`config.mk`:
```
export PLATFORM = ihp-sg13g2
export DESIGN_NAME = jedro_1_mem_arbiter
export DESIGN_NICKNAME = d
export VERILOG_FILES = /design/src/rtl/jedro_1_arb_pkg.sv /design/src/rtl/jedro_1_arb_starve_ctr.sv /design/src/rtl/jedro_1_mem_arbiter.sv
export SDC_FILE = /design/constraint.sdc
export NUM_CORES = 1
export LEC_CHECK = 0
export BUFFER_PORTS_ARGS = -buffer_cell sg13g2_buf_2
export CORE_MARGIN = 22
export CORE_UTILIZATION = 31
export CTS_CLUSTER_SIZE = 6
export DETAILED_ROUTE_END_ITERATION = 10
export PLACE_DENSITY = 0.82
export SLEW_MARGIN = 25
export SYNTH_ARGS = -nofsm -noshare
export SYNTH_HDL_FRONTEND = slang
export SYNTH_HIERARCHICAL = 1
export SYNTH_SLANG_ARGS = --single-unit
```
`constraint.sdc`:
```
create_clock -name clk_i -period 0.8 [get_ports clk_i]
set_input_delay 0.12 -clock clk_i [delete_from_list [all_inputs] [get_ports clk_i]]
set_output_delay 0.12 -clock clk_i [all_outputs]
set_load 0.005 [all_outputs]
```
`src/rtl/jedro_1_arb_pkg.sv`:
```
// Shared types and constants for the jedro_1 unified-memory arbiter.
package jedro_1_arb_pkg;

    typedef enum logic [1:0] {
        OWNER_NONE  = 2'd0,
        OWNER_INSTR = 2'd1,
        OWNER_DATA  = 2'd2
    } owner_e;

    localparam int DEFAULT_MAX_DATA_STREAK = 4;

endpackage

```
`src/rtl/jedro_1_arb_starve_ctr.sv`:
```
// Saturating count of back-to-back data grants taken while fetch was waiting,
// flagging when fetch must be let through.
module jedro_1_arb_starve_ctr #(
    parameter int MAX_STREAK = 4
) (
    input  logic clk_i,
    input  logic rstn_i,
    input  logic instr_req_i,
    input  logic instr_gnt_i,
    input  logic data_gnt_i,
    output logic limit_o
);

    localparam int CW = $clog2(MAX_STREAK + 1);

    logic [CW-1:0] streak_d;
    logic [CW-1:0] streak_q;

    assign limit_o = (streak_q == CW'(MAX_STREAK));

    always_comb begin
        streak_d = streak_q;
        if (!instr_req_i || instr_gnt_i) begin
            streak_d = '0;
        end else if (data_gnt_i && !limit_o) begin
            streak_d = streak_q + 1'b1;
        end
    end

    always_ff @(posedge clk_i or negedge rstn_i) begin
        if (!rstn_i) begin
            streak_q <= '0;
        end else begin
            streak_q <= streak_d;
        end
    end

endmodule

```
`src/rtl/jedro_1_mem_arbiter.sv`:
```
// Shares one single-port RAM between jedro_1 fetch and load/store, data first.
// Define JEDRO_1_ARB_STARVE_EN to bound how long fetch can be starved by data.
module jedro_1_mem_arbiter
    import jedro_1_arb_pkg::*;
#(
    parameter int ADDR_WIDTH      = 32,
    parameter int DATA_WIDTH      = 32,
    parameter int MAX_DATA_STREAK = DEFAULT_MAX_DATA_STREAK
) (
    input  logic                    clk_i,
    input  logic                    rstn_i,

    input  logic                    instr_req_i,
    input  logic [ADDR_WIDTH-1:0]   instr_addr_i,
    output logic                    instr_gnt_o,
    output logic                    instr_rvalid_o,
    output logic [DATA_WIDTH-1:0]   instr_rdata_o,

    input  logic                    data_req_i,
    input  logic                    data_we_i,
    input  logic [DATA_WIDTH/8-1:0] data_be_i,
    input  logic [ADDR_WIDTH-1:0]   data_addr_i,
    input  logic [DATA_WIDTH-1:0]   data_wdata_i,
    output logic                    data_gnt_o,
    output logic                    data_rvalid_o,
    output logic [DATA_WIDTH-1:0]   data_rdata_o,

    output logic                    mem_en_o,
    output logic [DATA_WIDTH/8-1:0] mem_we_o,
    output logic [ADDR_WIDTH-1:0]   mem_addr_o,
    output logic [DATA_WIDTH-1:0]   mem_wdata_o,
    input  logic [DATA_WIDTH-1:0]   mem_rdata_i
);

    owner_e owner_d, owner_q;
    logic   store_d, store_q;
    logic   instr_gnt, data_gnt;
    logic   starve_limit;

`ifdef JEDRO_1_ARB_STARVE_EN
    jedro_1_arb_starve_ctr #(
        .MAX_STREAK (MAX_DATA_STREAK)
    ) u_starve_ctr (
        .clk_i       (clk_i),
        .rstn_i      (rstn_i),
        .instr_req_i (instr_req_i),
        .instr_gnt_i (instr_gnt),
        .data_gnt_i  (data_gnt),
        .limit_o     (starve_limit)
    );
`else
    logic unused_streak_cfg;
    assign unused_streak_cfg = (MAX_DATA_STREAK != 0);
    assign starve_limit      = 1'b0;
`endif

    // No grants while reset is held, so every output reads 0 during reset.
    always_comb begin
        data_gnt  = rstn_i && data_req_i && !(starve_limit && instr_req_i);
        instr_gnt = rstn_i && instr_req_i && !data_gnt;

        owner_d = OWNER_NONE;
        store_d = 1'b0;
        if (instr_gnt) begin
            owner_d = OWNER_INSTR;
        end else if (data_gnt) begin
            owner_d = OWNER_DATA;
            store_d = data_we_i;
        end

        instr_gnt_o = instr_gnt;
        data_gnt_o  = data_gnt;
        mem_en_o    = instr_gnt || data_gnt;
        mem_addr_o  = '0;
        mem_we_o    = '0;
        mem_wdata_o = '0;
        if (data_gnt) begin
            mem_addr_o = data_addr_i;
            if (data_we_i) begin
                mem_we_o    = data_be_i;
                mem_wdata_o = data_wdata_i;
            end
        end else if (instr_gnt) begin
            mem_addr_o = instr_addr_i;
        end

        instr_rvalid_o = (owner_q == OWNER_INSTR);
        data_rvalid_o  = (owner_q == OWNER_DATA);
        instr_rdata_o  = instr_rvalid_o ? mem_rdata_i : '0;
        data_rdata_o   = (data_rvalid_o && !store_q) ? mem_rdata_i : '0;
    end

    always_ff @(posedge clk_i or negedge rstn_i) begin
        if (!rstn_i) begin
            owner_q <= OWNER_NONE;
            store_q <= 1'b0;
        end else begin
            owner_q <= owner_d;
            store_q <= store_d;
        end
    end

endmodule

```
==> summary.md, run 1 <==
| Metric | Value |
|---|---|
| Outcome | `complete, but fails checks` |
| Failing checks | `setup timing` |
| Relative slew slack | `93.5%` |
| Final WL | `18.9 mm` |
| Setup TNS | `-9.25 ns` |
| Most frequent cells in the layout | `280 x buf_2, 69 x and2_1, 35 x inv_1, 33 x o21ai_1` |
| Crit-path slowest cell | `dfrbpq_2` |
| CTS buffer count | `3` |
| Peak Freq | `1000 MHz` |
| Gr busiest metal | `Metal2` |
| Most frequent CP cell | `buf_4` |
| Vias post-DR | `3158` |
| Pins over their fanout limit | `0` |
| Setup ws final | `-0.197 ns` |
| Power per cell area | `232 mW/mm²` |
| Worst path cell trace | `nand2b_2 -> buf_4 -> buf_4 -> nor3_1 -> buf_2` |
| Metal2 global-route usage | `27.2%` |
| Synth Area per Inst | `9.51 µm²` |
| H-tree depth | `1` |
| Die Width | `135 µm` |
| Cell leakage power | `176 nW` |
| DRC viols | `0` |
| I/O Pins | `274` |
| Row Count | `23` |
| Max-slew violation count | `0` |
| WS Path Type | `reg2out` |
| Port bufs | `273` |
| # fillers | `260` |
| Initial antenna violation count | `0` |
| Distinct cell type count after synthesis | `15` |
| Root buf cell | `buf_4` |
| CTS tree | `built` |
| Reg clk slew, reported paths | `0.03 ns` |
| Fin util | `85.2%` |
| Setup violators final | `122` |
| ANT cells | `0` |
| Routed vias/inst | `5.30` |
| # clock sinks | `3` |
| Place WS | `-0.103 ns` |
| Final period util | `125%` |
| Worst setup SP type | `register` |
| Finished Layout Cells | `596` |
| Cells after DPL | `574` |
| RePlAce Congestion | `0.655` |
| Synth Warn # | `3` |
| Drt wl/cell | `31.8 µm` |
| Crit path largest cell delay | `0.18 ns` |
| Sequential area share after synthesis | `5.72%` |
| Die area | `0.0182 mm²` |
| GR Metal4 Demand/Resource | `0.368%` |
| Drt initial violations | `225` |
| Largest net degree at the start of global routing | `9` |
| Clock Path Buffers | `2` |
| Metal3 global-route usage | `19.5%` |
| RSZ-0062 raised after global routing | `yes` |
| Final hold vios | `0` |
| Tmin final | `0.997 ns` |
| Area growth syn-to-layout | `162%` |
| Post-Synthesis Net Count | `407` |
| Chip height | `135 µm` |
| Min-delay worst type | `in2reg` |
| Dpl hpwl | `14.5 mm` |
| Tightest Pin Transition | `0.163 ns` |
| Core Region | `0.00789 mm²` |
| Post-route ant nets | `0` |
| Tapcell count | `0` |
| CP max FO | `8` |
| Hold_ws | `0.274 ns` |
| Vias in the first global route | `2851` |
| Commonest non-fill, non-tap cell in the layout | `buf_2` |
| Overall Global Routing Usage | `11.5%` |
| Worst path arrival time | `0.88 ns` |
| First-pass GRT wire length | `22.2 mm` |
| Crit. End Element | `output pin` |
| Share of cells above drive strength 1 | `61.1%` |
| Peak VDD IR | `0.00372 V` |
| Synth Register Bits | `3` |
| First-pass DRT Iterations | `4` |
| Cell Area, Synth | `0.00257 mm²` |
| Initial Utilization | `32.6%` |
| Gr ovfl total | `0` |
| Max Cap Viol | `0` |
| Required @ worst endpoint | `0.68 ns` |
| Post-Syn Instances | `270` |
| NumNets Final | `734` |
[critical path, delay by kind of cell, from the launching register on]
family | cells | cell delay [ns]
buffers and inverters | 3 | 0.32
flip-flops | 1 | 0.18
AND/OR/NAND/NOR | 2 | 0.23
[where the power goes]
group	internal, W	total, W	switching (W)
logic	0.000711	0.00115	0.000443
registers	0.000212	0.000217	0.00000492
clock network	0.000140	0.000187	0.0000470
total	0.00106	0.00156	0.000495
[synthesized netlist by cell type]
cell type / number / share of area, %
inv_1: 34 / 7.2
buf_16: 3 / 5.3
nand2_2: 1 / 0.42
dfrbpq_1: 3 / 5.7
buf_1: 11 / 3.1
buf_8: 2 / 1.8
nand2b_1: 33 / 12
nand3_1: 32 / 11
nor2_1: 1 / 0.28
nor2b_1: 1 / 0.35
nor3_1: 32 / 11
o21ai_1: 33 / 12
and2_1: 69 / 24
and3_1: 1 / 0.49
buf_2: 14 / 4.9
[registers in the layout (all words and copies together) (netlist names)]
name     count
store_q      1
owner_q      2
[cell type report]
| cell class | instances | area [µm²] | area share [%] |
|---|---|---|---|
| sequential | 3 | 151 | 2.24 |
| clock inverter | 1 | 5.44 | 0.0810 |
| inverter | 34 | 185 | 2.75 |
| clock buffer | 3 | 43.5 | 0.648 |
| multi-input combinational | 203 | 2000 | 29.7 |
| timing repair buffer | 352 | 4340 | 64.6 |
[what timing repair did]
item | CTS | global route
gates resized for setup | 50 | 60
hold endpoints to repair | 0 | 0
setup endpoints to repair | 126 | 121
hold buffers | 0 | 0
pin swaps | 63 | 35
setup buffers | 11 | 10
[per-stage QoR]
step           total power [W]  area (µm²)
5_1_grt                0.00163        6720
3_5_place_dp           0.00104        5360
2_1_floorplan         0.000508        2570
3_3_place_gp           0.00102        5360
6_report               0.00156        6720
4_1_cts                0.00138        6080
[routing by layer]
metal	vias up	routed length (µm)
Metal5	-	0
Metal4	0	958
Metal3	169	8590
Metal2	1478	9400
Metal1	1511	-
[kinds of logic (layout without fill, tap and decap cells)]
logic type,Yosys count,after routing,synth area share (%)
buffers and inverters,64,390,22.4
AND/OR/NAND/NOR,170,170,60.2
flip-flops,3,3,5.72
AO/OA/AOI/OAI,33,33,11.7
[path summary, 6_finish.rpt]
check	from	end	slack, ns	cells after the start
min	data_we_i	store_q$_DFF_PN0_	0.27	3
max in group asynchronous	rstn_i	store_q$_DFF_PN0_	0.39	4
min in group asynchronous	rstn_i	owner_q[1]$_DFF_PN0_	0.39	5
max	owner_q[0]$_DFF_PN0_	data_rdata_o[17]	-0.20	5
Note: power is estimated with default switching activity, not from simulation.
==> run 2, diff against run 1 <==
- CORE_UTILIZATION: 31 -> 34
- PLACE_DENSITY: 0.82 -> 0.89
- clock period: 0.8 -> 1.3 ns (I/O delays scaled with it)
==> run 2 against run 1 <==
- the flow now finishes without violations
- count of clock-buffer cells in the layout stayed put
- core utilization is 15 points lower
- combinational power down 60%
- clock power is 37% lower
- setup slack better by 0.31 ns
- total power is 54% lower
- non-clock buffer count is 35 lower
- routed wire length is 18% lower
- via count decreased by 15%
- critical path type unchanged
==> summary.md, run 2 (synthesis gave the netlist of run 1 again) <==
| Metric | Value |
|---|---|
| Outcome | `finished clean` |
| Largest register FFs | `2` |
| Initial Utilization | `35.7%` |
| Setup TNS | `0 ns` |
| Overall Global Routing Usage | `11.6%` |
| Clock Path Buffers | `2` |
| Cell leakage power | `177 nW` |
| Most frequent cells in the layout | `274 x buf_2, 69 x and2_1, 43 x buf_1, 35 x inv_1` |
| Register name with the most flops | `owner_q` |
| DRC viols | `0` |
| I/O Pins | `274` |
| Vias post-DR | `2690` |
| Peak Freq | `846 MHz` |
| Chip height | `131 µm` |
| PostCTS Resize Cnt | `0` |
| H-tree depth | `1` |
| Max Cap Viol | `0` |
| Required @ worst endpoint | `1.11 ns` |
| Commonest non-fill, non-tap cell in the layout | `buf_2` |
| # fillers | `389` |
| Crit-path slowest cell | `buf_1` |
| Initial antenna violation count | `0` |
| Max-slew violation count | `0` |
| Post-route ant nets | `0` |
| Tmin final | `1.18 ns` |
| Reg clk slew, reported paths | `0.03 ns` |
| First-pass DRT Iterations | `4` |
| Share of cells above drive strength 1 | `49.6%` |
| WS Path Type | `reg2out` |
| CP max FO | `8` |
| Worst path cell trace | `nor2b_1 -> buf_1 -> buf_1 -> and2_1 -> buf_2` |
| Die area | `0.0171 mm²` |
| Crit path largest cell delay | `0.18 ns` |
| Post-CTS Setup Inserts | `0` |
| ANT cells | `0` |
| Core Region | `0.00719 mm²` |
| Relative slew slack | `92.2%` |
| Final period util | `91.0%` |
| CTS tree | `built` |
| Final hold vios | `0` |
| Hold Crit Start | `data_we_i` |
| Area growth syn-to-layout | `95.7%` |
| Gr ovfl total | `0` |
| Die Width | `131 µm` |
| Root buf cell | `buf_4` |
| Hold Path Stages | `2` |
| Drt wl/cell | `27.5 µm` |
| Crit. End Element | `output pin` |
| Port bufs | `273` |
| Worst path arrival time | `0.99 ns` |
| Tapcell count | `0` |
| RePlAce Congestion | `0.676` |
| RSZ-0062 raised after global routing | `no` |
| CTS buffer count | `3` |
| Biggest regs | `owner_q x2, store_q x1` |
| Min-delay worst type | `in2reg` |
| Vias in the first global route | `2592` |
| Final Total Pwr | `0.000711 W` |
| First-pass GRT wire length | `21.1 mm` |
| Row Count | `22` |
| Routed vias/inst | `4.80` |
| Peak VDD IR | `0.00115 V` |
| # clock sinks | `3` |
| Setup violators final | `0` |
| Tightest Pin Transition | `0.196 ns` |
| Drt initial violations | `168` |
| Power per cell area | `141 mW/mm²` |
| Worst setup SP type | `register` |
| Dpl hpwl | `14.2 mm` |
| NumNets Final | `699` |
| Final WL | `15.4 mm` |
| Hold EP | `store_q$_DFF_PN0_` |
| Largest net degree at the start of global routing | `9` |
| Pins over their fanout limit | `0` |
| Hold_buf cts | `0` |
| Most frequent CP cell | `buf_1` |
-- run 2: changes by cell type in the layout (fill, tap and decap cells not counted), sizes merged --
cell,change
buf,-35
-- run 2: worst max-delay path: cells and delay by family, from the launching register on --
| kind | cells | cell delay [ns] |
|---|---|---|
| buffers and inverters | 3 | 0.44 |
| DFF | 1 | 0.17 |
| and+or+nand+nor | 2 | 0.22 |
-- run 2: final cells by class --
type	instances	area, µm²	share of cell area, %
flip-flops and latches	3	147	2.93
clock buffers	3	43.5	0.867
clock inverters	1	5.44	0.108
inverters	34	185	3.68
repair buffers	317	2800	55.7
multi-input cells	203	1850	36.7
-- run 2: where the power goes --
group	switching [W]	internal [W]
Sequential	0.00000154	0.000129
Combinational	0.000209	0.000253
Clock	0.0000311	0.0000859
-- run 2: worst max path at each step --
| stage | start | depth (start not counted) | end | slack (ns) |
|---|---|---|---|---|
| floorplan | rstn_i | 5 | mem_wdata_o[10] | 0.47 |
| global placement | rstn_i | 6 | mem_addr_o[9] | 0.22 |
| detailed placement | rstn_i | 6 | mem_addr_o[3] | 0.15 |
| CTS | owner_q[0]$_DFF_PN0_ | 5 | instr_rdata_o[14] | 0.12 |
| global route | owner_q[0]$_DFF_PN0_ | 5 | instr_rdata_o[17] | 0.03 |
| finish | owner_q[0]$_DFF_PN0_ | 5 | instr_rdata_o[14] | 0.12 |
-- run 2: through the flow --
| step | hold slack (ns) | cells | util [%] | instance area, µm² | setup WS, ns |
|---|---|---|---|---|---|
| floorplan | 0.292 | 270 | - | 2570 | 0.474 |
| global placement | 0.474 | 557 | 69.2 | 4980 | 0.218 |
| detailed placement | 0.480 | 557 | 69.2 | 4980 | 0.148 |
| CTS | 0.319 | 561 | 69.9 | 5020 | 0.118 |
| global route | 0.329 | 561 | 69.9 | 5020 | 0.0283 |
| finish | 0.315 | 561 | 69.9 | 5020 | 0.118 |
-- run 2: per-layer routing --
metal	routed length, µm	GRT usage (%)	part of all wire (%)	vias to the layer above
Metal1	-	-	-	1434
Metal2	7530	27.1	49	1196
Metal3	7610	19.9	49	60
Metal4	295	0	1.9	0
Metal5	0	0	0	-
==> run 3, diff against run 2 <==
- MAX_ROUTING_LAYER: unset -> Metal4
==> run 3 against run 2 <==
- routed wire length barely moved
- largest cell class unchanged
- final area did not move
- worst hold slack worse by 0.0025 ns
- total power is essentially flat
- largest power group unchanged
- sequential power about the same
- cell count unchanged
- non-clock buffer count stayed put
- maximum frequency is 0.30% lower
- die area did not move
==> summary.md, run 3 (synthesis gave the netlist of run 1 again) <==
| Metric | Value |
|---|---|
| Largest net degree at the start of global routing | `9` |
| Area growth syn-to-layout | `95.7%` |
| Gr ovfl total | `0` |
| WS Path Type | `reg2out` |
| Share of cells above drive strength 1 | `49.6%` |
| Post-route ant nets | `0` |
| Tightest Pin Transition | `0.225 ns` |
| Setup TNS | `0 ns` |
| Max-slew violation count | `0` |
| Pins over their fanout limit | `0` |
| Clock Path Buffers | `2` |
| Routed vias/inst | `4.84` |
| First-pass GRT wire length | `21.2 mm` |
| Crit-path slowest cell | `buf_1` |
| Final WL | `15.4 mm` |
| Worst path arrival time | `0.99 ns` |
| Setup violators final | `0` |
| First-pass DRT Iterations | `4` |
| Sequential share of power | `18.4%` |
| Vias in the first global route | `2605` |
| NetSw | `0.000242 W` |
| Combinational Power Share | `65.2%` |
| H-tree depth | `1` |
| Drt initial violations | `169` |
| CTS tree | `built` |
| Chip height | `131 µm` |
| Gr busiest metal | `Metal2` |
| Hold_buf cts | `0` |
| Largest register FFs | `2` |
| Wire length on Metal2 | `7.40 mm` |
| Overall Global Routing Usage | `16.1%` |
| Int Power | `0.000468 W` |
| Metal3 routed wirelength | `7.60 mm` |
| Metal2 global-route usage | `27.2%` |
| CTS buffer count | `3` |
| Required @ worst endpoint | `1.11 ns` |
| # clock sinks | `3` |
| Power per cell area | `141 mW/mm²` |
| Die area | `0.0171 mm²` |
| Post-CTS Setup Inserts | `0` |
| Tapcell count | `0` |
| Initial antenna violation count | `0` |
| Peak VDD IR | `0.00115 V` |
| Cell leakage power | `177 nW` |
| RSZ-0062 raised after global routing | `no` |
| RePlAce Congestion | `0.856` |
| Peak Freq | `843 MHz` |
| Most frequent cells in the layout | `274 x buf_2, 69 x and2_1, 43 x buf_1, 35 x inv_1` |
| Largest delay share family, worst path | `buffers and inverters` |
| ANT cells | `0` |
| Port bufs | `273` |
| Dpl hpwl | `14.2 mm` |
| DR WL Metal4 | `429 µm` |
| Commonest non-fill, non-tap cell in the layout | `buf_2` |
| Outcome | `finished clean` |
| Crit path largest cell delay | `0.18 ns` |
| NumNets Final | `699` |
| Fin util | `69.9%` |
| GR Metal4 Demand/Resource | `0%` |
| Crit. End Element | `output pin` |
| Biggest regs | `owner_q x2, store_q x1` |
| Initial Utilization | `35.7%` |
| I/O Pins | `274` |
| Max Cap Viol | `0` |
| PostCTS Resize Cnt | `0` |
| Clock network fraction of total power | `16.4%` |
| Tmin final | `1.19 ns` |
| Core Region | `0.00719 mm²` |
| Row Count | `22` |
| Min-delay worst type | `in2reg` |
| Worst path cell trace | `nor2b_1 -> buf_1 -> buf_1 -> and2_1 -> buf_2` |
| CP max FO | `8` |
| Most frequent CP cell | `buf_1` |
| Drt wl/cell | `27.5 µm` |
| Worst setup SP type | `register` |
| Final hold vios | `0` |
| Register name with the most flops | `owner_q` |
| Metal3 global-route usage | `19.9%` |
| Relative slew slack | `91.0%` |
| Switching Fraction | `34.0%` |
| Vias post-DR | `2716` |
| # fillers | `389` |
| Reg clk slew, reported paths | `0.03 ns` |
| Die Width | `131 µm` |
| WP buf/inv | `3` |
| Root buf cell | `buf_4` |
| DRC viols | `0` |
| Final period util | `91.2%` |
[run 3: cell counts in the layout (fill, tap and decap cells not counted)]
No cell type changed its count.
[run 3: per-layer routing]
layer   share of wire, %  up-vias
Metal5                 0        -
Metal4               2.8        0
Metal3                49       74
Metal2                48     1209
Metal1                 -     1433
[run 3: area by class of cell]
class | count | area (µm²) | area share, %
clock buffers | 3 | 43.5 | 0.867
flip-flops and latches | 3 | 147 | 2.93
inverters | 34 | 185 | 3.68
repair buffers | 317 | 2800 | 55.7
multi-input cells | 203 | 1850 | 36.7
clock inverters | 1 | 5.44 | 0.108
[run 3: per-stage QoR]
stage	setup WS [ns]	power (W)	hold slack, ns	area, µm²	instances
2_1_floorplan	0.474	0.000313	0.292	2570	270
3_3_place_gp	0.218	0.000576	0.474	4980	557
3_5_place_dp	0.148	0.000590	0.480	4980	557
4_1_cts	0.118	0.000709	0.319	5020	561
5_1_grt	0.0278	0.000760	0.328	5020	561
6_report	0.114	0.000710	0.312	5020	561
[run 3: power by group through the flow]
stage                     sequential (W)  combinational, W  clock, W
after detailed placement        0.000132          0.000458         0
final                           0.000131          0.000463  0.000117
after global placement          0.000132          0.000445         0
after floorplan                 0.000131          0.000182         0
after global routing            0.000131          0.000499  0.000130
after CTS                       0.000131          0.000459  0.000119
[run 3: final timing paths]
check	endpoint	depth (start not counted)	start	slack [ns]
max in group asynchronous	store_q$_DFF_PN0_	2	rstn_i	0.87
min in group asynchronous	owner_q[0]$_DFF_PN0_	2	rstn_i	0.41
worst max-delay path	instr_rdata_o[14]	5	owner_q[0]$_DFF_PN0_	0.11
worst min-delay path	store_q$_DFF_PN0_	2	data_we_i	0.31
